==> config.mk <==
export PLATFORM = asap7
export DESIGN_NAME = ce_prescaler
export DESIGN_NICKNAME = d
export VERILOG_FILES = /design/src/rtl/ce_prescaler_pkg.sv /design/src/rtl/ce_prescaler_sync_edge.sv /design/src/rtl/ce_prescaler.sv
export SDC_FILE = /design/constraint.sdc
export NUM_CORES = 1
export LEC_CHECK = 0
export CORE_ASPECT_RATIO = 0.5
export CORE_MARGIN = 1
export CORE_UTILIZATION = 40
export CORNER = WC
export DETAILED_ROUTE_END_ITERATION = 7
export DONT_BUFFER_PORTS = 1
export GPL_TIMING_DRIVEN = 0
export PLACE_DENSITY = 0.63
export SYNTH_ARGS = -nofsm -noshare
export SYNTH_HDL_FRONTEND = slang
export SYNTH_HIERARCHICAL = 1
export SYNTH_MINIMUM_KEEP_SIZE = 0
export SYNTH_SLANG_ARGS = --single-unit
==> constraint.sdc <==
# times in ps, capacitances in fF
create_clock -name clk_i -period 565 [get_ports clk_i]
set_clock_uncertainty 10 [all_clocks]
set_input_delay 28.25 -clock clk_i [delete_from_list [all_inputs] [get_ports clk_i]]
set_output_delay 28.25 -clock clk_i [all_outputs]
set_load 5 [all_outputs]
==> src/rtl/ce_prescaler_pkg.sv <==
// Shared definitions for the clock-enable prescaler: FSM state encodings and
// default widths.
package ce_prescaler_pkg;

  localparam int DIV_W_DEF       = 8;
  localparam int SYNC_STAGES_DEF = 2;

  typedef enum logic [1:0] {
    ST_STOP    = 2'b00,
    ST_RUN     = 2'b01,
    ST_STEP    = 2'b10,
    ST_ILLEGAL = 2'b11
  } state_e;

endpackage

==> src/rtl/ce_prescaler_sync_edge.sv <==
// Multi-flop synchroniser for an asynchronous pad input, followed by a
// rising-edge detector on the synchronised level.
module ce_prescaler_sync_edge #(
  parameter int SYNC_STAGES = 2
) (
  input  logic clk_i,
  input  logic n_reset_i,
  input  logic async_i,
  output logic level_o,
  output logic rise_o
);

  logic [SYNC_STAGES-1:0] sync_reg;
  logic                   prev_reg;

  always_ff @(posedge clk_i or negedge n_reset_i) begin
    if (!n_reset_i) begin
      sync_reg <= '0;
      prev_reg <= 1'b0;
    end else begin
      sync_reg <= {sync_reg[SYNC_STAGES-2:0], async_i};
      prev_reg <= sync_reg[SYNC_STAGES-1];
    end
  end

  assign level_o = sync_reg[SYNC_STAGES-1];
  assign rise_o  = sync_reg[SYNC_STAGES-1] & ~prev_reg;

endmodule

==> src/rtl/ce_prescaler.sv <==
// Programmable clock-enable generator: free-running pulse every div+1 cycles
// while run is asserted, or exactly one pulse per step request.
module ce_prescaler
  import ce_prescaler_pkg::*;
#(
  parameter int DIV_W       = DIV_W_DEF,
  parameter int SYNC_STAGES = SYNC_STAGES_DEF
) (
  input  logic             clk_i,
  input  logic             n_reset_i,
  input  logic             run_i,
  input  logic             step_i,
  input  logic [DIV_W-1:0] div_i,
  output logic             ce_o,
  output logic             running_o
);

  logic run_s;
  logic run_rise_unused;
  logic step_s;
  logic step_rise;

  state_e           state_reg, state_next;
  logic [DIV_W-1:0] presc_reg, presc_next;
  logic [DIV_W-1:0] div_q_reg, div_q_next;
  logic             ce_reg, ce_next;

  ce_prescaler_sync_edge #(.SYNC_STAGES(SYNC_STAGES)) u_sync_run (
    .clk_i     (clk_i),
    .n_reset_i (n_reset_i),
    .async_i   (run_i),
    .level_o   (run_s),
    .rise_o    (run_rise_unused)
  );

  ce_prescaler_sync_edge #(.SYNC_STAGES(SYNC_STAGES)) u_sync_step (
    .clk_i     (clk_i),
    .n_reset_i (n_reset_i),
    .async_i   (step_i),
    .level_o   (step_s),
    .rise_o    (step_rise)
  );

  always_ff @(posedge clk_i or negedge n_reset_i) begin
    if (!n_reset_i) begin
      state_reg <= ST_STOP;
      presc_reg <= '0;
      div_q_reg <= '0;
      ce_reg    <= 1'b0;
    end else begin
      state_reg <= state_next;
      presc_reg <= presc_next;
      div_q_reg <= div_q_next;
      ce_reg    <= ce_next;
    end
  end

  always_comb begin
    state_next = state_reg;
    presc_next = presc_reg;
    div_q_next = div_q_reg;
    ce_next    = 1'b0;
    case (state_reg)
      ST_STOP: begin
        presc_next = '0;
        if (run_s) begin
          state_next = ST_RUN;
          div_q_next = div_i;
        end else if (step_rise) begin
          state_next = ST_STEP;
          div_q_next = div_i;
        end
      end
      ST_RUN: begin
        if (!run_s) begin
          // Partial period is discarded; restart always counts a full period.
          state_next = ST_STOP;
          presc_next = '0;
        end else if (presc_reg == div_q_reg) begin
          ce_next    = 1'b1;
          presc_next = '0;
        end else begin
          presc_next = presc_reg + DIV_W'(1);
        end
      end
      ST_STEP: begin
        if (presc_reg == div_q_reg) begin
          ce_next    = 1'b1;
          presc_next = '0;
          state_next = run_s ? ST_RUN : ST_STOP;
        end else begin
          presc_next = presc_reg + DIV_W'(1);
          // Promoting to RUN keeps the count so the pending pulse is not lost.
          if (run_s) state_next = ST_RUN;
        end
      end
      default: begin
        state_next = ST_STOP;
        presc_next = '0;
      end
    endcase
  end

  assign ce_o      = ce_reg;
  assign running_o = (state_reg != ST_STOP);

`ifdef FORMAL
  always_ff @(posedge clk_i) begin
    if (n_reset_i) begin
      assert (presc_reg <= div_q_reg);
      // A step pulse always leaves STEP, so ce never shows while still in STEP.
      assert (!(state_reg == ST_STEP && ce_reg));
      assert (!(state_reg == ST_STOP && ce_reg && $past(state_reg) != ST_STEP));
    end
  end
`endif

endmodule

* Word-level counts from Yosys, hierarchy flattened
Index checks and enable logic that the tools add are counted.
** Storage, ports and cells
- Flip-flop bits (word level) :: 24
- Latch bits :: 0
- Bits in writable memories :: 0
- Bits in read-only memories :: 0
- Input port bits :: 12
- Output and inout bits :: 2
- Memories kept :: 0
** Cells by class
- $add $sub $neg :: 1
- $mul :: 0
- Divide/modulo/power cells :: 0
- $lt $le $gt $ge :: 0
- Equal/unequal tests :: 6
- Shift-type cells :: 0
- Muxes and demuxes :: 15
- Bitwise gates (word level) :: 2
- Reductions and logical operators :: 5
** Operators by type and width (count)
- $mux 8 :: 4
- $pmux 8 s2 :: 1
- $mux 2 :: 5
- $add 8x1->8 const B :: 1
- $eq 8x8->1 :: 1
- $ne 3x2->1 const B :: 2
- $pmux 2 s3 :: 1
- $reduce_bool 2->1 :: 2
- $mux 1 :: 3
- $reduce_and 3->1 :: 1
- $eq 2x1->1 const B :: 1
- $eq 2x2->1 const B :: 1
- $logic_not 2->1 :: 1
- $ne 2x2->1 const B :: 1
- $pmux 1 s2 :: 1
- $reduce_and 2->1 :: 1
- $and 1x1->1 :: 1
- $not 1->1 :: 1

* Logic depth before layout (Yosys ltp)
Gate-level depths: netlist (run 1).
- Depth in word-level cells :: 5
- Depth in mapped cells :: 7
- Mapped depth without buffers :: 5

* Modules after synthesis
The synthesis (run 1) kept the hierarchy.
** By module, submodules not included
- ce_prescaler :: instances 1, cells each 104, area an instance 17.365 µm², seq. area each 7.203 µm²
- ce_prescaler_sync_edge :: instances 2, cells each 7, area an instance 1.458 µm², seq. area each 1.137 µm²

* Worst setup path after synthesis (run 1)
No wires, ideal clock.
- Kind :: register to register
- Start point :: register presc_reg[2]
- End point :: register ce_reg (netlist: ce_o)
- Library setup time :: 33.0 ps
- Arrival :: 316.0 ps
- Slack :: 206.0 ps
- Stages on the path, launching flop included :: 5
- Cell sequence :: DFFASRHQNx1 -> XNOR2x2 -> AND4x1 -> OA211x2 -> BUFx3
** On the way
- Cells in the longest elaborated chain, start to end :: 4
** RTL lines
- start: declaration :: line ce_prescaler.sv:24 : logic [DIV_W-1:0] presc_reg, presc_next;
- start signal: assignment :: line ce_prescaler.sv:52 : presc_reg <= presc_next;
- $eq 8x8->1 (*) :: line ce_prescaler.sv:79, ce_prescaler.sv:87
- $mux 1 (*) :: line ce_prescaler.sv:79, ce_prescaler.sv:87
- $mux 1 :: line ce_prescaler.sv:75 : if (!run_s) begin
- $pmux 1 s2 (*) :: line ce_prescaler.sv:63 : case (state_reg)
- named net ce_next :: line ce_prescaler.sv:26 : logic ce_reg, ce_next;
- end signal: assignment :: line ce_prescaler.sv:54 : ce_reg <= ce_next;
- end: declaration :: line ce_prescaler.sv:26
The timed path passes the listed nets; every way through them passes the cells marked *.
A chain may end at the register's enable or synchronous reset.

* Worst setup path after layout (run 1)
- Start point :: register state_reg[1]
- End point :: register div_q_reg[0]
** On the way
- Cells in the longest elaborated chain, start to end :: 2
** RTL lines
- start: declaration :: line ce_prescaler.sv:23 : state_e state_reg, state_next;
- start signal: assignment :: line ce_prescaler.sv:51 : state_reg <= state_next;
- $logic_not 2->1 :: line ce_prescaler.sv:63
- $reduce_and 2->1 (no line)
- end signal: assignment :: line ce_prescaler.sv:53 : div_q_reg <= div_q_next;
- end: declaration :: line ce_prescaler.sv:25 : logic [DIV_W-1:0] div_q_reg, div_q_next;
No other way between the ends.

==> results.json, run 1 <==
{
  "p_leak_nw": 224.7,
  "syn_inst": 116,
  "grt_remaining_overflow": 0,
  "antenna_cells": 0,
  "row_count": 18,
  "worst-setup-path-type": "flip-flop to flip-flop",
  "cts_tree": "done",
  "p_int_w": 0.00005053,
  "worst_pin_slew_ps": 158.1,
  "drive_above_1_share_pct": 47.16,
  "drt_iter0_drc": 38,
  "cts.sinks": 24,
  "grt_pass1_vias": 1208,
  "cp.arrival_ps": 456,
  "place.gp.congestion": 0.4898,
  "die_area_um2": 83.20,
  "fin_setup_tns_ps": 0,
  "slew_violations": 0,
  "min_path_type": "input pin to asynchronous set/reset pin",
  "synth_area_per_cell_um2": 0.1703,
  "path_max_fanout": 10,
  "netlist_area_um2": 19.76,
  "port_buffers": 0,
  "ys.warnings.count": 34,
  "start_kind": "flip-flop",
  "core_area_um2": 48.03,
  "die_height_um": 6.969,
  "rsz0062_at_grt": "false",
  "clk_path_buf_depth": 2,
  "viasPerCell": 5.684,
  "drt-total-wl_um": 310,
  "insertion_delay_ps": 75,
  "switchingPower_w": 0.00002580,
  "status": "finished, violations left",
  "p_clk_share_pct": 22.9,
  "clk_pin_slew_ps": 66,
  "critPathCaptureType": "flip-flop",
  "track_usage_pct": 4.974,
  "final_cells": 212,
  "max_slew_margin_pct": 50.59,
  "min_period_ps": 414.9,
  "drc": 0,
  "num-nets-final": 189,
  "postPlaceCellArea_um2": 21.72,
  "seq_power_share_pct": 45.2,
  "grt_pass1_wl_um": 527,
  "vdd_drop_max_mv": 1.124,
  "fillCellCount": 236,
  "grt_max_degree": 25,
  "combPwrFrac_pct": 32.0,
  "placedCellCount": 173,
  "cts_setup_buffers": 0,
  "sw_frac_of_total_pct": 33.70,
  "final-hold-violation-count": 1,
  "die_width_um": 11.94,
  "final_core_util_pct": 51.15,
  "htreeDepth": 1,
  "hpwl_um": 207.1,
  "design_area_um2": 24.57,
  "max_freq_ghz": 2.410,
  "whs_ps": -0.06488,
  "drv_cap": 0,
  "finalCritPeriodShare_pct": 73.43,
  "worst_ep_required_time_ps": 606,
  "initial_core_util_pct": 41.14,
  "violations": "negative hold slack",
  "postRouteAntennaNets": 0,
  "via_count": 1205,
  "numCtsBuffers": 3,
  "wire_per_inst_um": 1.462,
  "power_density_nw_per_um2": 3116,
  "setup_viol": 0,
  "cts-root-buf": "BUFx2",
  "io_pins": 14,
  "syn2layout_area_growth_pct": 24.35,
  "dr.pass1.iters": 3
}
-- metrics by stage --
stage	setup slack (ps)	hold slack (ps)	power, W
3_3_place_gp	180.8	-9.144	0.00005442
6_report	150.1	-0.06488	0.00007656
2_1_floorplan	206.0	-9.998	0.00005301
4_1_cts	151.5	3.258	0.00007674
3_5_place_dp	179.2	-9.114	0.00005463
5_1_grt	139.9	5.493	0.00007906
-- worst max-delay path: stages, from the launching register on --
cell and delay, ps:
DFFASRHQNx1 135, OA211x2 79, BUFx3 42, BUFx3 47, NAND2x1 20, BUFx2 27
OA21x2 29
-- area by class of cell --
cell class	count	area [um^2]	area share (%)
buffer	8	0.8748	3.561
clock buffer	3	0.2187	0.8902
clock inverter	1	0.07290	0.2967
inverter	12	0.6124	2.493
multi-input combinational	69	9.040	36.80
sequential	24	9.098	37.03
tap	36	1.050	4.273
tie	24	1.050	4.273
timing repair buffer	35	2.552	10.39
-- layout by cell type, fill, tap and decap left out, types with 2 or more instances in the layout --
| cell | instances |
|---|---|
| BUFx2 | 38 |
| DFFASRHQNx1 | 24 |
| TIEHIx1 | 24 |
| XNOR2x2 | 11 |
| INVx1 | 10 |
| XOR2x2 | 8 |
| NOR2x1 | 7 |
| AO21x1 | 7 |
| AOI221x1 | 5 |
| BUFx3 | 4 |
| NAND2x1 | 4 |
| OA21x2 | 4 |
| OA211x2 | 3 |
| BUFx4f | 2 |
| OR4x1 | 2 |
| BUFx6f | 2 |
| NOR3x1 | 2 |
| OA222x2 | 2 |
| AND4x1 | 2 |
| OR3x1 | 2 |
| INVx4 | 2 |
-- layer usage --
metal	vias up	wire length [um]	global-route usage (%)
M3	41	152	10.09
M6	0	0	0
M7	-	0	0
M1	482	-	-
M2	676	132	11.09
M5	0	4	1.024
M4	6	20	2.127
-- path summary, 6_finish.rpt --
kind | start | endpoint | slack (ps) | cells after the start
max | state_reg[1] | div_q_reg[0] | 150 | 6
min | n_reset_i | presc_reg[4] | -0.06 | 3
max reg2reg | state_reg[1] | div_q_reg[0] | 150 | 6
min reg2reg | u_sync_run/sync_reg[0] | u_sync_run/sync_reg[1] | 55 | 1
max in group asynchronous | n_reset_i | presc_reg[6] | 500 | 3
min in group clk_i | step_i | u_sync_step/sync_reg[0] | 9 | 4
-- power by group through the flow --
stage          Combinational (W)  Clock (W)  Sequential, W
2_1_floorplan          0.0000179          0      0.0000351
3_3_place_gp           0.0000190          0      0.0000354
3_5_place_dp           0.0000192          0      0.0000355
4_1_cts                0.0000244  0.0000178      0.0000346
5_1_grt                0.0000257  0.0000186      0.0000348
6_report               0.0000245  0.0000175      0.0000346
-- what timing repair did --
action	CTS	global route
endpoints found under the hold margin	34	0
gates resized for setup	0	0
hold buffers	35	0
Power figures use the tool's default switching activity.
==> run 2, diff against run 1 <==
--- a/config.mk
+++ b/config.mk
@@ -5,6 +5,7 @@
 export SDC_FILE = /design/constraint.sdc
 export NUM_CORES = 1
 export LEC_CHECK = 0
+export ABC_AREA = 1
 export CORE_ASPECT_RATIO = 0.5
 export CORE_MARGIN = 1
 export CORE_UTILIZATION = 40
@@ -12,7 +13,7 @@
 export DETAILED_ROUTE_END_ITERATION = 7
 export DONT_BUFFER_PORTS = 1
 export GPL_TIMING_DRIVEN = 0
-export PLACE_DENSITY = 0.63
+export PLACE_DENSITY = 0.65
 export SYNTH_ARGS = -nofsm -noshare
 export SYNTH_HDL_FRONTEND = slang
 export SYNTH_HIERARCHICAL = 1
==> constraint.sdc (replaced) <==
# times in ps, capacitances in fF
create_clock -name clk_i -period 380 [get_ports clk_i]
set_clock_uncertainty 10 [all_clocks]
set_input_delay 19 -clock clk_i [delete_from_list [all_inputs] [get_ports clk_i]]
set_output_delay 19 -clock clk_i [all_outputs]
set_load 5 [all_outputs]
==> results.json, run 2 <==
{
  "status": "finished clean",
  "drive_above_1_share_pct": 44.69,
  "final_core_util_pct": 57.30,
  "grt_max_degree": 25,
  "rrSetupSlack_ps": 12,
  "cp-endpoint": "presc_reg[2]",
  "switchingPower_w": 0.00003199,
  "p_clk_share_pct": 21.6,
  "path_buf_inv": 2,
  "fin_setup_tns_ps": 0,
  "cp_slowest_cell": "DFFASRHQNx1",
  "drt_iter0_drc": 11,
  "synth_area_per_cell_um2": 0.1598,
  "power_density_nw_per_um2": 4488,
  "io_pins": 14,
  "core_area_um2": 40.12,
  "initial_core_util_pct": 43.42,
  "setup_viol": 0,
  "cp-startpoint": "state_reg[0]",
  "slew_violations": 0,
  "insertion_delay_ps": 70,
  "cts-root-buf": "BUFx2",
  "timing.critical_path.mode_cell": "OAI21x1",
  "cts_tree": "done",
  "drv_cap": 0,
  "htreeDepth": 1,
  "postRouteAntennaNets": 0,
  "max_stage_delay_ps": 128,
  "row_count": 16,
  "combPwrFrac_pct": 27.8,
  "final_common_cell": "BUFx2",
  "r2r_cells": 6,
  "grt_pass1_wl_um": 455,
  "cts.sinks": 24,
  "cp.depth": 6,
  "max_slew_margin_pct": 49.33,
  "die_width_um": 11.33,
  "min_period_ps": 367.8,
  "track_usage_pct": 4.797,
  "path_max_fanout": 7,
  "cp.arrival_ps": 402,
  "finalCritPeriodShare_pct": 96.80,
  "sw_frac_of_total_pct": 31.00,
  "die_height_um": 6.667,
  "syn2layout_area_growth_pct": 31.97,
  "antenna_cells": 0,
  "crit_path_cell_trace": "BUFx2 -> OR3x1 -> OAI21x1 -> OAI21x1 -> BUFx6f -> NOR2x1",
  "final-hold-violation-count": 0,
  "num-nets-final": 193,
  "critPathCaptureType": "flip-flop",
  "whs_ps": 7.198,
  "r2r-start": "state_reg[0]",
  "final_cell_mix": "BUFx2 (47), DFFASRHQNx1 (24), TIEHIx1 (24)",
  "die_area_um2": 75.56,
  "viasPerCell": 5.147,
  "min_from": "run_i",
  "grt_remaining_overflow": 0,
  "p_leak_nw": 206.0,
  "drt-total-wl_um": 262,
  "p_int_w": 0.00007101,
  "crit_family": "flip-flops",
  "numCtsBuffers": 3,
  "vdd_drop_max_mv": 1.310,
  "max_freq_ghz": 2.719,
  "wire_per_inst_um": 1.242,
  "start_kind": "flip-flop",
  "seq_power_share_pct": 50.7,
  "syn_inst": 109,
  "worst-setup-path-type": "flip-flop to flip-flop",
  "timing.rr.end": "presc_reg[2]",
  "drc": 0,
  "power_w": 0.0001032,
  "clk_path_buf_depth": 2,
  "dr.pass1.iters": 2,
  "min_path_type": "input pin to flip-flop",
  "ys.warnings.count": 34,
  "port_buffers": 0,
  "worst_ep_required_time_ps": 415,
  "rsz0062_at_grt": "false",
  "worst_pin_slew_ps": 162.1,
  "via_count": 1086,
  "grt_pass1_vias": 1088,
  "hpwl_um": 170.7,
  "place.gp.congestion": 0.4803,
  "netlist_area_um2": 17.42,
  "clk_pin_slew_ps": 57
}
==> run 2: repair_timing <==
action / CTS / global route
hold buffers: 36 / 0
endpoints found under the setup margin: 8 / 5
endpoints found under the hold margin: 34 / 0
pin swaps: 0 / 2
resized for setup: 1 / 0
setup buffers: 2 / 8
==> run 2: worst register-to-register path: cells and delay by family (launching register included) <==
kind | cells | stage delay [ps]
AOI/OAI and AO/OA | 2 | 47
buffers and inverters | 2 | 87
DFF | 1 | 128
and+or+nand+nor | 2 | 71
==> run 2: per-layer routing <==
layer	global-route usage [%]	vias to the layer above	wire, um
M7	0	-	0
M6	0	0	0
M5	1.490	0	10
M4	1.843	11	16
M3	10.14	37	129
M2	9.970	593	105
M1	-	445	-
==> run 2: metrics by stage <==
stage | instance area, um^2 | cells | worst slack (ps)
2_1_floorplan | 18.34 | 130 | 17.49
3_3_place_gp | 19.27 | 162 | -1.006
3_5_place_dp | 19.27 | 162 | -7.595
4_1_cts | 22.32 | 203 | 3.799
5_1_grt | 22.99 | 211 | 2.629
6_report | 22.99 | 211 | 12.17
==> run 2: worst min path at each step <==
stage,endpoint,cells after the start
final,u_sync_run/sync_reg[0],4
after global routing,u_sync_run/sync_reg[0],4
after CTS,u_sync_step/sync_reg[0],4
after detailed placement,presc_reg[0],0
after global placement,presc_reg[2],0
after floorplan,ce_o,0
==> run 2: cell type report <==
class | instances | area, um^2
Tie cell | 24 | 1.050
Timing Repair Buffer | 46 | 3.441
Buffer | 2 | 0.2916
Multi-Input combinational cell | 65 | 7.261
Clock buffer | 3 | 0.2187
Sequential cell | 24 | 9.098
Tap cell | 32 | 0.9331
Fill cell | 207 | 17.13
Inverter | 15 | 0.6998
==> run 2: power groups by stage <==
stage / clock (W) / sequential (W) / combinational, W
floorplan: 0 / 0.0000533 / 0.0000198
global placement: 0 / 0.0000538 / 0.0000207
detailed placement: 0 / 0.0000538 / 0.0000210
CTS: 0.0000233 / 0.0000524 / 0.0000273
global route: 0.0000247 / 0.0000527 / 0.0000301
finish: 0.0000222 / 0.0000523 / 0.0000286
==> run 3, diff against run 2 <==
--- a/config.mk
+++ b/config.mk
@@ -8,12 +8,12 @@
 export ABC_AREA = 1
 export CORE_ASPECT_RATIO = 0.5
 export CORE_MARGIN = 1
-export CORE_UTILIZATION = 40
+export CORE_UTILIZATION = 35
 export CORNER = WC
 export DETAILED_ROUTE_END_ITERATION = 7
 export DONT_BUFFER_PORTS = 1
 export GPL_TIMING_DRIVEN = 0
-export PLACE_DENSITY = 0.65
+export PLACE_DENSITY = 0.59
 export SYNTH_ARGS = -nofsm -noshare
 export SYNTH_HDL_FRONTEND = slang
 export SYNTH_HIERARCHICAL = 1
==> results.json, run 3 (synthesized netlist as in run 2, its figures left out) <==
{
  "worst-setup-path-type": "flip-flop to flip-flop",
  "finalCritPeriodShare_pct": 96.23,
  "hpwl_um": 165.1,
  "final-hold-violation-count": 0,
  "drv_cap": 0,
  "placedCellCount": 166,
  "syn2layout_area_growth_pct": 32.64,
  "drt-total-wl_um": 245,
  "worst_ep_required_time_ps": 408,
  "r2r_cells": 5,
  "grt_max_degree": 25,
  "path_max_fanout": 8,
  "clk_path_buf_depth": 2,
  "final_cells": 216,
  "viasPerCell": 4.977,
  "setup_viol": 0,
  "rrSetupSlack_ps": 14,
  "cts-root-buf": "BUFx2",
  "die_height_um": 6.989,
  "clk_pin_slew_ps": 57,
  "drt_iter0_drc": 9,
  "power_density_nw_per_um2": 4424,
  "r2r-start": "presc_reg[1]",
  "htreeDepth": 1,
  "cp-startpoint": "presc_reg[1]",
  "cts.sinks": 24,
  "die_area_um2": 83.71,
  "drive_above_1_share_pct": 45.00,
  "final_core_util_pct": 47.86,
  "postRouteAntennaNets": 0,
  "port_buffers": 0,
  "drc": 0,
  "timing.rr.end": "presc_reg[7]",
  "worst_pin_slew_ps": 158.9,
  "min_path_type": "input pin to flip-flop",
  "place.gp.congestion": 0.4880,
  "slew_violations": 0,
  "num-nets-final": 194,
  "rsz0062_at_grt": "false",
  "numCtsBuffers": 3,
  "dr.pass1.iters": 2,
  "cts_tree": "done",
  "p_leak_nw": 206.8,
  "fillCellCount": 249,
  "insertion_delay_ps": 71,
  "die_width_um": 11.98,
  "track_usage_pct": 3.726,
  "core_area_um2": 48.29,
  "fin_setup_tns_ps": 0,
  "io_pins": 14,
  "wire_per_inst_um": 1.134,
  "grt_pass1_vias": 1030,
  "max_freq_ghz": 2.735,
  "cp.arrival_ps": 394,
  "final_cell_mix": "BUFx2 (49), DFFASRHQNx1 (24), TIEHIx1 (24)",
  "row_count": 18,
  "antenna_cells": 0,
  "min_period_ps": 365.7,
  "status": "finished clean",
  "final_common_cell": "BUFx2",
  "grt_remaining_overflow": 0,
  "vdd_drop_max_mv": 1.455,
  "max_slew_margin_pct": 50.35,
  "cp-endpoint": "presc_reg[7]",
  "grt_pass1_wl_um": 416,
  "initial_core_util_pct": 36.08,
  "power_w": 0.0001022,
  "start_kind": "flip-flop",
  "critPathCaptureType": "flip-flop",
  "via_count": 1075
}
[run 3: cell count changes in the layout (fill, tap and decap cells not counted), sizes merged]
cell / previous run / this run
BUF: 51 / 52
[run 3: layout make-up]
class / instances / area (um^2) / share of cell area, %
flip-flops and latches: 24 / 9.098 / 39.37
multi-input cells: 65 / 7.261 / 31.42
repair buffers: 47 / 3.441 / 14.89
well taps: 36 / 1.050 / 4.543
tie cells: 24 / 1.050 / 4.543
inverters: 15 / 0.6998 / 3.028
plain buffers: 2 / 0.2916 / 1.262
clock buffers: 3 / 0.2187 / 0.9464
[run 3: worst min path at each step]
stage | start | endpoint | slack, ps | depth (start not counted)
6_report | run_i | u_sync_run/sync_reg[0] | 8 | 4
5_1_grt | run_i | u_sync_run/sync_reg[0] | 4 | 4
4_1_cts | step_i | u_sync_step/sync_reg[0] | 4 | 4
3_5_place_dp | n_reset_i | presc_reg[0] | -18 | 0
3_3_place_gp | n_reset_i | presc_reg[0] | -19 | 0
2_1_floorplan | n_reset_i | ce_o | -19 | 0
[run 3: per-layer routing]
| layer | GRT usage, % | share of wire [%] | up-vias | routed length, um |
|---|---|---|---|---|
| M1 | - | - | 447 | - |
| M2 | 7.857 | 42 | 583 | 103 |
| M3 | 7.480 | 47 | 35 | 114 |
| M4 | 1.349 | 6.5 | 10 | 16 |
| M5 | 1.578 | 3.7 | 0 | 9 |
| M6 | 0 | 0 | 0 | 0 |
| M7 | 0 | 0 | - | 0 |
[run 3: repair_timing]
item                                    in CTS  in global routing
gates resized for setup                      1                  0
cloned                                       0                  0
endpoints found under the setup margin       8                  8
setup buffers                                0                 11
hold buffers                                36                  0
endpoints found under the hold margin       34                  0
[run 3: stage by stage]
stage / hold WS [ps] / worst slack, ps / area, um^2
floorplan: -19.25 / 17.49 / 18.34
global placement: -18.52 / -2.118 / 19.39
detailed placement: -18.38 / -2.200 / 19.39
CTS: 3.949 / 2.279 / 22.29
global route: 3.860 / 1.528 / 23.11
finish: 7.889 / 14.33 / 23.11
[run 3: worst max-delay path, stage by stage, from the launching register on]
cell and delay (ps):
DFFASRHQNx1 124, XOR2x2 64, NOR2x1 19, NAND2x1 27
OAI21x1 57, AOI21x1 32
[run 3: power breakdown]
part | leakage (nW) | internal, W | switching, W
Sequential | 54.7 | 0.0000482 | 0.00000384
Combinational | 149 | 0.0000158 | 0.0000120
Clock | 2.83 | 0.00000642 | 0.0000157
Total | 207 | 0.0000705 | 0.0000316
